$ cat src/rtl/blackparrot_fpga_host_pkg.sv
// rtl/blackparrot_fpga_host_pkg.sv - shared types, constants and byte-lane helpers for the host I/O-in initiator
package blackparrot_fpga_host_pkg;

    // Word states consume one command word each; the AXI states run one single-beat transaction.
    typedef enum logic [2:0] {
        e_op,
        e_addr,
        e_data,
        e_aw_w,
        e_b,
        e_ar,
        e_r
    } state_e;

    // Op word layout
    localparam int op_write_bit_lp = 31;
    localparam int op_size_msb_lp  = 1;

    // Size encodings (3 behaves as 4 bytes)
    localparam logic [1:0] size_1b_lp = 2'd0;
    localparam logic [1:0] size_2b_lp = 2'd1;
    localparam logic [1:0] size_4b_lp = 2'd2;

    // AXI constants
    localparam logic [1:0] axi_burst_incr_lp = 2'b01;
    localparam logic [3:0] axi_cache_lp      = 4'b0011;
    localparam logic [1:0] axi_resp_okay_lp  = 2'b00;

    function automatic logic [1:0] eff_size(input logic [1:0] size);
        return (size == 2'd3) ? size_4b_lp : size;
    endfunction

    function automatic logic [7:0] byte_mask(input logic [1:0] size);
        case (eff_size(size))
            size_1b_lp: return 8'h01;
            size_2b_lp: return 8'h03;
            default:    return 8'h0F;
        endcase
    endfunction

    // Lanes past byte 7 fall off the top; misaligned accesses are not rejected.
    function automatic logic [7:0] wstrb_gen(input logic [1:0] size, input logic [2:0] addr_lo);
        return byte_mask(size) << addr_lo;
    endfunction

    function automatic logic [31:0] lane_extract(input logic [63:0] rdata, input logic [1:0] size,
                                                 input logic [2:0] addr_lo);
        logic [63:0] shifted;
        logic [31:0] bit_mask;
        shifted = rdata >> {addr_lo, 3'b000};
        case (eff_size(size))
            size_1b_lp: bit_mask = 32'h0000_00FF;
            size_2b_lp: bit_mask = 32'h0000_FFFF;
            default:    bit_mask = 32'hFFFF_FFFF;
        endcase
        return shifted[31:0] & bit_mask;
    endfunction

endpackage

$ cat src/rtl/blackparrot_fpga_host_areset_fifo.sv
// rtl/blackparrot_fpga_host_areset_fifo.sv - async-reset 1r1w FIFO, valid/ready in, valid/yumi out
//  clk_i, rst_n_i        : clock, async active-low reset
//  v_i, data_i, ready_o  : write side; ready_o is low while in reset or when full
//  v_o, data_o, yumi_i   : read side; yumi_i pops the head and must only be raised with v_o
module blackparrot_fpga_host_areset_fifo #(
    parameter int width_p = 32,
    parameter int els_p   = 64
) (
    input  logic               clk_i,
    input  logic               rst_n_i,
    input  logic               v_i,
    input  logic [width_p-1:0] data_i,
    output logic               ready_o,
    output logic               v_o,
    output logic [width_p-1:0] data_o,
    input  logic               yumi_i
);
    localparam int ptr_w_lp = (els_p > 1) ? $clog2(els_p) : 1;
    localparam int cnt_w_lp = $clog2(els_p + 1);

    logic [width_p-1:0]  mem_q [els_p];
    logic [ptr_w_lp-1:0] wptr_q, wptr_d, rptr_q, rptr_d;
    logic [cnt_w_lp-1:0] count_q, count_d;
    logic                push, pop;

    function automatic logic [ptr_w_lp-1:0] ptr_inc(input logic [ptr_w_lp-1:0] p);
        return (p == ptr_w_lp'(els_p - 1)) ? '0 : p + ptr_w_lp'(1);
    endfunction

    // Reset gates ready so the host sees backpressure while the block is held in reset.
    assign ready_o = rst_n_i && (count_q != cnt_w_lp'(els_p));
    assign v_o     = (count_q != '0);
    assign data_o  = mem_q[rptr_q];
    assign push    = v_i && ready_o;
    assign pop     = yumi_i && v_o;

    always_comb begin
        wptr_d  = push ? ptr_inc(wptr_q) : wptr_q;
        rptr_d  = pop  ? ptr_inc(rptr_q) : rptr_q;
        count_d = count_q;
        if (push && !pop) begin
            count_d = count_q + cnt_w_lp'(1);
        end else if (pop && !push) begin
            count_d = count_q - cnt_w_lp'(1);
        end
    end

    always_ff @(posedge clk_i or negedge rst_n_i) begin
        if (!rst_n_i) begin
            wptr_q  <= '0;
            rptr_q  <= '0;
            count_q <= '0;
        end else begin
            wptr_q  <= wptr_d;
            rptr_q  <= rptr_d;
            count_q <= count_d;
        end
    end

    // Storage needs no reset; occupancy is tracked by the pointers.
    always_ff @(posedge clk_i) begin
        if (push) begin
            mem_q[wptr_q] <= data_i;
        end
    end

endmodule

$ cat src/rtl/blackparrot_fpga_host_io_in.sv
// rtl/blackparrot_fpga_host_io_in.sv - host command FIFO to single-beat AXI4 MMIO initiator
//  m_axi_aclk, m_axi_aresetn : clock, async active-low reset
//  m_axi_aw* / m_axi_w* / m_axi_b* : write address, data and response channels (manager side)
//  m_axi_ar* / m_axi_r*      : read address and data channels (manager side)
//  io_cmd_*                  : host command words (op, address, data for writes)
//  io_resp_*                 : read data back to the host, one 32b word per read
//  io_wr_count_o             : completed-write count, wraps
//  io_err_o                  : sticky, set by any non-OKAY bresp/rresp
module blackparrot_fpga_host_io_in
    import blackparrot_fpga_host_pkg::*;
#(
    parameter int M_AXI_ADDR_WIDTH  = 64,
    parameter int M_AXI_DATA_WIDTH  = 64,
    parameter int M_AXI_ID_WIDTH    = 4,
    parameter int fifo_data_width_p = 32,
    parameter int HOST_IO_ELS       = 64
) (
    input  logic                          m_axi_aclk,
    input  logic                          m_axi_aresetn,
    output logic [M_AXI_ADDR_WIDTH-1:0]   m_axi_awaddr,
    output logic                          m_axi_awvalid,
    input  logic                          m_axi_awready,
    output logic [M_AXI_ID_WIDTH-1:0]     m_axi_awid,
    output logic [7:0]                    m_axi_awlen,
    output logic [2:0]                    m_axi_awsize,
    output logic [1:0]                    m_axi_awburst,
    output logic                          m_axi_awlock,
    output logic [3:0]                    m_axi_awcache,
    output logic [2:0]                    m_axi_awprot,
    output logic [3:0]                    m_axi_awqos,
    output logic [3:0]                    m_axi_awregion,
    output logic [M_AXI_DATA_WIDTH-1:0]   m_axi_wdata,
    output logic [M_AXI_DATA_WIDTH/8-1:0] m_axi_wstrb,
    output logic                          m_axi_wvalid,
    input  logic                          m_axi_wready,
    output logic                          m_axi_wlast,
    input  logic                          m_axi_bvalid,
    output logic                          m_axi_bready,
    input  logic [M_AXI_ID_WIDTH-1:0]     m_axi_bid,
    input  logic [1:0]                    m_axi_bresp,
    output logic [M_AXI_ADDR_WIDTH-1:0]   m_axi_araddr,
    output logic                          m_axi_arvalid,
    input  logic                          m_axi_arready,
    output logic [M_AXI_ID_WIDTH-1:0]     m_axi_arid,
    output logic [7:0]                    m_axi_arlen,
    output logic [2:0]                    m_axi_arsize,
    output logic [1:0]                    m_axi_arburst,
    output logic                          m_axi_arlock,
    output logic [3:0]                    m_axi_arcache,
    output logic [2:0]                    m_axi_arprot,
    output logic [3:0]                    m_axi_arqos,
    output logic [3:0]                    m_axi_arregion,
    input  logic [M_AXI_DATA_WIDTH-1:0]   m_axi_rdata,
    input  logic                          m_axi_rvalid,
    output logic                          m_axi_rready,
    input  logic [M_AXI_ID_WIDTH-1:0]     m_axi_rid,
    input  logic                          m_axi_rlast,
    input  logic [1:0]                    m_axi_rresp,
    input  logic                          io_cmd_v_i,
    input  logic [fifo_data_width_p-1:0]  io_cmd_data_i,
    output logic                          io_cmd_ready_and_o,
    output logic                          io_resp_v_o,
    output logic [fifo_data_width_p-1:0]  io_resp_data_o,
    input  logic                          io_resp_yumi_i,
    output logic [31:0]                   io_wr_count_o,
    output logic                          io_err_o
);
    state_e        state_q, state_d;
    logic          write_q, write_d;
    logic [1:0]    size_q, size_d;
    logic [31:0]   addr_q, addr_d, data_q, data_d;
    logic          aw_done_q, aw_done_d, w_done_q, w_done_d;
    logic [31:0]   count_q, count_d;
    logic          err_q, err_d;

    logic                         cmd_v, cmd_yumi, resp_ready, resp_push;
    logic [fifo_data_width_p-1:0] cmd_data;
    logic                         aw_v, w_v, ar_v, b_rdy, r_rdy;

    blackparrot_fpga_host_areset_fifo #(.width_p(fifo_data_width_p), .els_p(HOST_IO_ELS)) cmd_fifo (
        .clk_i(m_axi_aclk), .rst_n_i(m_axi_aresetn),
        .v_i(io_cmd_v_i), .data_i(io_cmd_data_i), .ready_o(io_cmd_ready_and_o),
        .v_o(cmd_v), .data_o(cmd_data), .yumi_i(cmd_yumi)
    );

    blackparrot_fpga_host_areset_fifo #(.width_p(fifo_data_width_p), .els_p(HOST_IO_ELS)) resp_fifo (
        .clk_i(m_axi_aclk), .rst_n_i(m_axi_aresetn),
        .v_i(resp_push), .data_i(lane_extract(m_axi_rdata, size_q, addr_q[2:0])), .ready_o(resp_ready),
        .v_o(io_resp_v_o), .data_o(io_resp_data_o), .yumi_i(io_resp_yumi_i)
    );

    always_comb begin
        state_d   = state_q;
        write_d   = write_q;
        size_d    = size_q;
        addr_d    = addr_q;
        data_d    = data_q;
        aw_done_d = aw_done_q;
        w_done_d  = w_done_q;
        count_d   = count_q;
        err_d     = err_q;
        cmd_yumi  = 1'b0;
        aw_v      = 1'b0;
        w_v       = 1'b0;
        ar_v      = 1'b0;
        b_rdy     = 1'b0;
        r_rdy     = 1'b0;
        resp_push = 1'b0;
        unique case (state_q)
            e_op: if (cmd_v) begin
                cmd_yumi = 1'b1;
                write_d  = cmd_data[op_write_bit_lp];
                size_d   = cmd_data[op_size_msb_lp:0];
                state_d  = e_addr;
            end
            e_addr: if (cmd_v) begin
                cmd_yumi = 1'b1;
                addr_d   = cmd_data;
                state_d  = write_q ? e_data : e_ar;
            end
            e_data: if (cmd_v) begin
                cmd_yumi  = 1'b1;
                data_d    = cmd_data;
                aw_done_d = 1'b0;
                w_done_d  = 1'b0;
                state_d   = e_aw_w;
            end
            e_aw_w: begin
                // AW and W may complete in either order or together.
                aw_v = !aw_done_q;
                w_v  = !w_done_q;
                if (aw_v && m_axi_awready) aw_done_d = 1'b1;
                if (w_v && m_axi_wready)   w_done_d  = 1'b1;
                if (aw_done_d && w_done_d) state_d   = e_b;
            end
            e_b: begin
                b_rdy = 1'b1;
                if (m_axi_bvalid) begin
                    count_d = count_q + 32'd1;
                    err_d   = err_q | (m_axi_bresp != axi_resp_okay_lp);
                    state_d = e_op;
                end
            end
            e_ar: begin
                ar_v = 1'b1;
                if (m_axi_arready) state_d = e_r;
            end
            e_r: begin
                // Backpressure from a full response FIFO stalls the R channel rather than dropping data.
                r_rdy = resp_ready;
                if (m_axi_rvalid && resp_ready) begin
                    resp_push = 1'b1;
                    err_d     = err_q | (m_axi_rresp != axi_resp_okay_lp);
                    state_d   = e_op;
                end
            end
            default: state_d = e_op;
        endcase
    end

    always_ff @(posedge m_axi_aclk or negedge m_axi_aresetn) begin
        if (!m_axi_aresetn) begin
            state_q   <= e_op;
            write_q   <= 1'b0;
            size_q    <= '0;
            addr_q    <= '0;
            data_q    <= '0;
            aw_done_q <= 1'b0;
            w_done_q  <= 1'b0;
            count_q   <= '0;
            err_q     <= 1'b0;
        end else begin
            state_q   <= state_d;
            write_q   <= write_d;
            size_q    <= size_d;
            addr_q    <= addr_d;
            data_q    <= data_d;
            aw_done_q <= aw_done_d;
            w_done_q  <= w_done_d;
            count_q   <= count_d;
            err_q     <= err_d;
        end
    end

    assign m_axi_awaddr   = M_AXI_ADDR_WIDTH'(addr_q);
    assign m_axi_awvalid  = aw_v;
    assign m_axi_awid     = '0;
    assign m_axi_awlen    = 8'd0;
    assign m_axi_awsize   = {1'b0, eff_size(size_q)};
    assign m_axi_awburst  = axi_burst_incr_lp;
    assign m_axi_awlock   = 1'b0;
    assign m_axi_awcache  = axi_cache_lp;
    assign m_axi_awprot   = 3'd0;
    assign m_axi_awqos    = 4'd0;
    assign m_axi_awregion = 4'd0;

    assign m_axi_wdata    = M_AXI_DATA_WIDTH'({2{data_q}});
    assign m_axi_wstrb    = wstrb_gen(size_q, addr_q[2:0]);
    assign m_axi_wvalid   = w_v;
    assign m_axi_wlast    = 1'b1;
    assign m_axi_bready   = b_rdy;

    assign m_axi_araddr   = M_AXI_ADDR_WIDTH'(addr_q);
    assign m_axi_arvalid  = ar_v;
    assign m_axi_arid     = '0;
    assign m_axi_arlen    = 8'd0;
    assign m_axi_arsize   = {1'b0, eff_size(size_q)};
    assign m_axi_arburst  = axi_burst_incr_lp;
    assign m_axi_arlock   = 1'b0;
    assign m_axi_arcache  = axi_cache_lp;
    assign m_axi_arprot   = 3'd0;
    assign m_axi_arqos    = 4'd0;
    assign m_axi_arregion = 4'd0;
    assign m_axi_rready   = r_rdy;

    assign io_wr_count_o  = count_q;
    assign io_err_o       = err_q;

    // IDs are always 0 and every transfer is a single beat, so these carry no information.
    logic unused_axi_inputs;
    assign unused_axi_inputs = ^{m_axi_bid, m_axi_rid, m_axi_rlast};

endmodule

$ cat config.mk
export PLATFORM = ihp-sg13g2
export DESIGN_NAME = blackparrot_fpga_host_io_in
export DESIGN_NICKNAME = d
export VERILOG_FILES = /design/src/rtl/blackparrot_fpga_host_pkg.sv /design/src/rtl/blackparrot_fpga_host_areset_fifo.sv /design/src/rtl/blackparrot_fpga_host_io_in.sv
export SDC_FILE = /design/constraint.sdc
export NUM_CORES = 2
export LEC_CHECK = 0
export BUFFER_PORTS_ARGS = -buffer_cell sg13g2_buf_2
export CORE_ASPECT_RATIO = 0.7
export CORE_MARGIN = 20
export CORE_UTILIZATION = 50
export DETAILED_ROUTE_END_ITERATION = 10
export PLACE_DENSITY = 0.8
export SLEW_MARGIN = 20
export SYNTH_ARGS = -nofsm -noshare
export SYNTH_HDL_FRONTEND = slang
export SYNTH_SLANG_ARGS = --single-unit
export TNS_END_PERCENT = 5
$ cat constraint.sdc
create_clock -name m_axi_aclk -period 1.99 [get_ports m_axi_aclk]
set_input_delay 0.398 -clock m_axi_aclk [delete_from_list [all_inputs] [get_ports m_axi_aclk]]
set_output_delay 0.398 -clock m_axi_aclk [all_outputs]
set_load 0.1 [all_outputs]
== Word level (Yosys, flattened, before mapping) ==
Memory sizes are Yosys's and may differ from the RTL's.
Index checks and enable logic that the tools add are counted.

* Reductions and logical operators: 38
* Bitwise gates (word level): 3
* Multiplexer cells: 43
* Add/sub/neg operators: 9
* Shift-type cells: 2
* Eq/ne operators: 21

{| class="wikitable"
|+ Operators with widths
! operator !! number
|-
| one-hot mux 32 bit (2 select lines) || 1
|-
| >> shifter 64 x 6 -> 32 bit || 1
|-
| adder 32 x 1 -> 32 bit, second input constant || 1
|-
| AND 32 bit || 1
|-
| two-way mux 7 bit || 4
|-
| adder 6 x 1 -> 6 bit, second input constant || 4
|-
| equality test 6 bit, second input constant || 4
|-
| two-way mux 3 bit || 8
|-
| two-way mux 6 bit || 4
|-
| one-hot mux 3 bit (7 select lines) || 1
|-
| two-way mux 1 bit || 20
|-
| adder 7 x 1 -> 7 bit, second input constant || 2
|-
| logical AND 1 bit || 14
|-
| != test 7 bit, second input constant || 2
|-
| nonzero test 7 bit || 2
|-
| subtractor 7 x 1 -> 7 bit, second input constant || 2
|-
| nonzero test 2 bit || 6
|-
| AND reduction 2 bit || 5
|-
| equality test 3 bit, second input constant || 3
|-
| != test 2 bit, second input constant || 4
|-
| one-hot mux 4 bit (2 select lines) || 1
|-
| << shifter 8 x 3 -> 8 bit || 1
|-
| AND reduction 7 bit || 1
|-
| equality test 3 x 2 -> 1 bit, second input constant || 2
|-
| other kinds (12) || 22
|}

* Memory bits (writable): 4096
* Input bits: 118
* Memories kept: 2
* Register bits after elaboration: 143
* Output and inout port bits: 339
* Word-level logic and storage cells: 133

{| class="wikitable"
|+ Memory list
! memory !! depth !! width !! rd ports !! clocked after Yosys merged registers in !! wr ports !! RTL line !! source
|-
| cmd_fifo.mem_q || 64 || 32 || 1 || 0 || 1 || blackparrot_fpga_host_areset_fifo.sv:21 || <nowiki>logic [width_p-1:0] mem_q [els_p];</nowiki>
|-
| resp_fifo.mem_q || 64 || 32 || 1 || 0 || 1 || blackparrot_fpga_host_areset_fifo.sv:21 ||
|}

== Depth between registers and ports, before layout ==
* Depth after elaboration: 10
* Depth in mapped cells: 13
* Depth with buffers taken out: 6

== Cells and area by module ==
Synthesis repeated with hierarchy kept, for this count alone.

* Cells, all modules: 12758
* Area, all modules: 371317.8 µm²

{| class="wikitable"
|+ Modules (own cells, without submodules)
! module !! area each (µm²) !! cells an instance !! sequential area each (µm²) !! times used
|-
| blackparrot_fpga_host_areset_fifo at cmd_fifo || 179699.1 || 5994 || 101259.8 || 1
|-
| blackparrot_fpga_host_areset_fifo at resp_fifo || 179655.6 || 6005 || 101259.8 || 1
|-
| blackparrot_fpga_host_io_in || 11963.1 || 759 || 5143.8 || 1
|}

== Worst setup path after synthesis ==
Ideal clock, no wire load.

* Kind: reg2out
* From: register resp_fifo.rptr_q[0]
* To: output port io_resp_data_o[20]
* Path buffers: 4
* Arrival: 2.060 ns
* Setup slack: -0.468 ns
* Cell stages (with the launch flop): 9
* Data required time: 1.592 ns
* Path through: dfrbpq_1 > buf_2 > buf_2 > buf_4 > buf_2 > mux4_1 > a21oi_1 > mux4_1 > a221oi_1

* Cells in the longest elaborated chain, start to end: 1

{| class="wikitable"
|+ RTL lines
! what !! RTL line !! source
|-
| from (decl) || blackparrot_fpga_host_areset_fifo.sv:22 || <nowiki>logic [ptr_w_lp-1:0] wptr_q, wptr_d, rptr_q, rptr_d;</nowiki>
|-
| from (signal assigned) || blackparrot_fpga_host_areset_fifo.sv:55 || <nowiki>rptr_q <= rptr_d;</nowiki>
|-
| memory read (64 x 32 bit) || n/a ||
|-
| to (decl) || blackparrot_fpga_host_io_in.sv:63 || <nowiki>output logic [fifo_data_width_p-1:0] io_resp_data_o,</nowiki>
|}

No other way between the ends.

== Worst setup path in the final report ==
* From: register resp_fifo.rptr_q[0]
* To: output port io_resp_data_o[23]

Same word-level chain as after synthesis.

==> metrics.txt <==
outcome finished, violations left; failing checks fanout limit, setup timing; DRC violations left 0; drt wl/cell about 40 µm; Min-Delay Startpoint io_cmd_data_i[15]; Post-Route WL roughly 880000 µm; Reg2Reg Launch Point cmd_fifo.rptr_q[0]$_DFFE_PN0P_; Clock Sinks between 4000 and 5000; Final Instance Count excl. Fillers roughly 22000; Leak about 21000 nW; Initial Utilization between 50 and 60%; first-pass GRT wire length 1246000 µm; Post-Synthesis Cells roughly 15000; Critical Path RT 1.59 ns; H-Tree Depth 7; largest net degree at the start of global routing 17; number of global-route vias before repair 144055; critical path fanouts, max 8; Core ar. around 730000 µm²; die span in y 755.7 µm; fmax ~350 MHz; Synth Warn # 1; sw frac between 20% and 30%; sequential share of power 44.0%; CTS clock-pin slew for the worst setup and hold paths about 0.020 ns; Fin Clk Skew approximately 0.030 ns; setup TNS -23.03 ns; Die Footprint 803000 µm²; CP startpoint kind flip-flop; clock power share roughly 27%; Num CTS Buffers roughly 730; Detail Route Antenna Nets 0; Final HPWL DP around 670000 µm; Layout area overhead 24.71%; crit end category output port; Setup violations, final 56; Mapped Area 365900 µm²; initial DRC count around 9600; PortBufs 320; logic gate share of total power about 29%; Max clock buf depth 5; all-layer global routing usage between 10 and 15%; RSZ-0062 raised after global routing true; reg2reg setup slack -0.12 ns; placed cell count roughly 21000; I/O pins 457; initial antenna violation count 19; TritonCTS clock tree built; CP Launch Point resp_fifo.rptr_q[0]$_DFFE_PN0P_; Tcrit/Tclk final 143.5%; number of vias per cell 6.349; placed inst area around 420000 µm²; Clock Latency Late Sink approximately 0.59 ns; FF+latch count, synth roughly 4200; Tmin final around 2.9 ns; fraction of layout cells with a size suffix above 1 roughly 15%; Tap Cells 0; total gr overflow 0; Psw 70.84 mW; syn_area_per_cell 23.61 µm²; Core Util, Final a little over three fifths; final hold violations 0; kind of critical path reg2out; finished layout cell area 456300 µm²; Slew Viols, Final 0; Synth Flop Type dfrbpq_1; P_int 227.4 mW; DR pass1 iterations 5; Final GP Congestion between 0.5 and 0.6; Final WS setup -0.8660 ns; Seq/Total Area, Yosys 56.75%; P per Cell Area around 650 nW/µm²; Hold WC Path Type in2reg; Slew HR between 70% and 80%; max cap viols 0; worst slew pin tran around 0.73 ns; Arr. time, crit path about 2.5 ns; max-fanout violation count 6; Die Wd 1062 µm; library cells used by synthesis 41; FP Rows ~190; final net count about 22000; root buffer cell buf_16; maximum vdd drop 24.42 mV; Vias about 140k
[Yosys cell counts, drive strengths merged, types with 55 or more instances]
| library cell | number | area, µm² |
|---|---|---|
| buf | 2029 | 25770 |
| nor4 | 59 | 729.4 |
| mux4 | 1049 | 39970 |
| o21ai | 2221 | 20150 |
| a22oi | 132 | 1432 |
| nor2b | 66 | 602.4 |
| a21oi | 105 | 974.3 |
| xnor2 | 55 | 798.3 |
| nor2 | 305 | 2228 |
| nand2b | 119 | 1080 |
| nand2 | 2278 | 16540 |
| nor3 | 62 | 606.0 |
| mux2 | 2370 | 43000 |
| nand3 | 68 | 616.9 |
| dfrbpq | 4239 | 207700 |
[registers in the layout, indices dropped and copies added (netlist names), 2 cells and up]
register	cells
io_wr_count_o	32
cmd_fifo.count_q	7
cmd_fifo.wptr_q	6
state_q	3
resp_fifo.count_q	7
data_q	32
cmd_fifo.rptr_q	6
resp_fifo.mem_q	2048
resp_fifo.rptr_q	6
resp_fifo.wptr_q	6
size_q	2
cmd_fifo.mem_q	2048
addr_q	32
[path summary, 6_finish.rpt]
kind / endpoint / depth (start not counted)
min in group asynchronous: resp_fifo.rptr_q[5]$_DFFE_PN0P_ / 3
worst min register to register: resp_fifo.mem_q[58][13]$_DFFE_PP_ / 2
worst max-delay path: io_resp_data_o[23] / 16
worst max register to register: data_q[30]$_DFFE_PN0P_ / 11
max in group asynchronous: resp_fifo.rptr_q[1]$_DFFE_PN0P_ / 7
worst min-delay path: cmd_fifo.mem_q[47][15]$_DFFE_PP_ / 2
[logic make-up (layout without fill, tap and decap cells)]
group           Yosys count  after routing  synth area share [%]
other cells               2           4231              0.003967
simple gates           3177           3177                 6.788
flops                  4239           4239                 56.75
mux                    3419           3419                 22.68
buf+inv                2072           4456                 7.108
compound gates         2518           2518                 6.397
xor+xnor                 69             69                0.2737
[metal layers]
metal / track usage [%] / share of wire (%) / wire (µm) / up-vias
Metal1: - / - / - / 68231
Metal2: 28.91 / 45 / 396200 / 66771
Metal3: 24.83 / 49 / 434600 / 5123
Metal4: 0.6916 / 4.9 / 42690 / 243
Metal5: 0.3088 / 0.73 / 6448 / -
[cell type report]
type                            count  area (µm²)
Clock buffer                      745       33790
Tie cell                         4223       30650
Timing Repair Buffer             3667       51110
Clock inverter                      1       5.443
Antenna cell                        8       43.55
Fill cell                       31297      269900
Inverter                           43       248.6
Multi-Input combinational cell   9183      132800
Sequential cell                  4239      207700
[power groups by stage]
stage / logic, mW / clock network, mW / registers [mW]
finish: 85.4 / 81.7 / 131
floorplan: 53.3 / 0 / 132
detailed placement: 80.7 / 0 / 132
global route: 88.4 / 84.5 / 132
CTS: 82.9 / 81.4 / 131
global placement: 79.8 / 0 / 132
[critical path, cell delays in order (launching register included)]
cell and delay (ns):
dfrbpq_2 0.20, buf_16 0.10, buf_1 0.09, buf_8 0.08, buf_16 0.07, buf_8 0.07
buf_16 0.08, buf_16 0.08, buf_4 0.11, mux4_1 0.22, nand2b_1 0.10, o21ai_1 0.09
a21oi_2 0.11, a22oi_1 0.16, nand2_2 0.12, buf_8 0.10, buf_16 0.08
[per-stage QoR]
step	hold WS [ns]	setup WS, ns	total power [mW]
finish	0.2094	-0.8660	298.3
global route	0.02413	-1.184	304.6
CTS	0.01706	-1.151	295.3
detailed placement	0.2751	-0.6355	212.5
global placement	0.2688	-0.4793	211.3
floorplan	0.2621	-0.3383	185.5
[what timing repair did]
item                                    4_1_cts  5_1_grt
endpoints found under the setup margin      221      382
gates resized for setup                     263      202
hold buffers                                 33        0
setup buffers                                15       22
pin swaps                                    39       58
endpoints found under the hold margin        92        0
[layout by cell type, fill, tap and decap left out, drive strengths merged, types with 11 or more instances in the layout]
cell type and n:
nand3b 11, nor4 59, nand2b 119, xnor2 55, tiehi 4103, a22oi 132, o21ai 2221, nor3 62
a21oi 105, and3 11, nand2 2278, tielo 120, nor2b 66, nor2 305, nand3 68, dlygate4sd3 33
nand4 44, buf 4379, mux2 2370, and2 46, inv 44, or4 36, mux4 1049, dfrbpq 4239
or2 54, xor2 14, and4 13, a221oi 50
(Power assumes the default switching activity.)
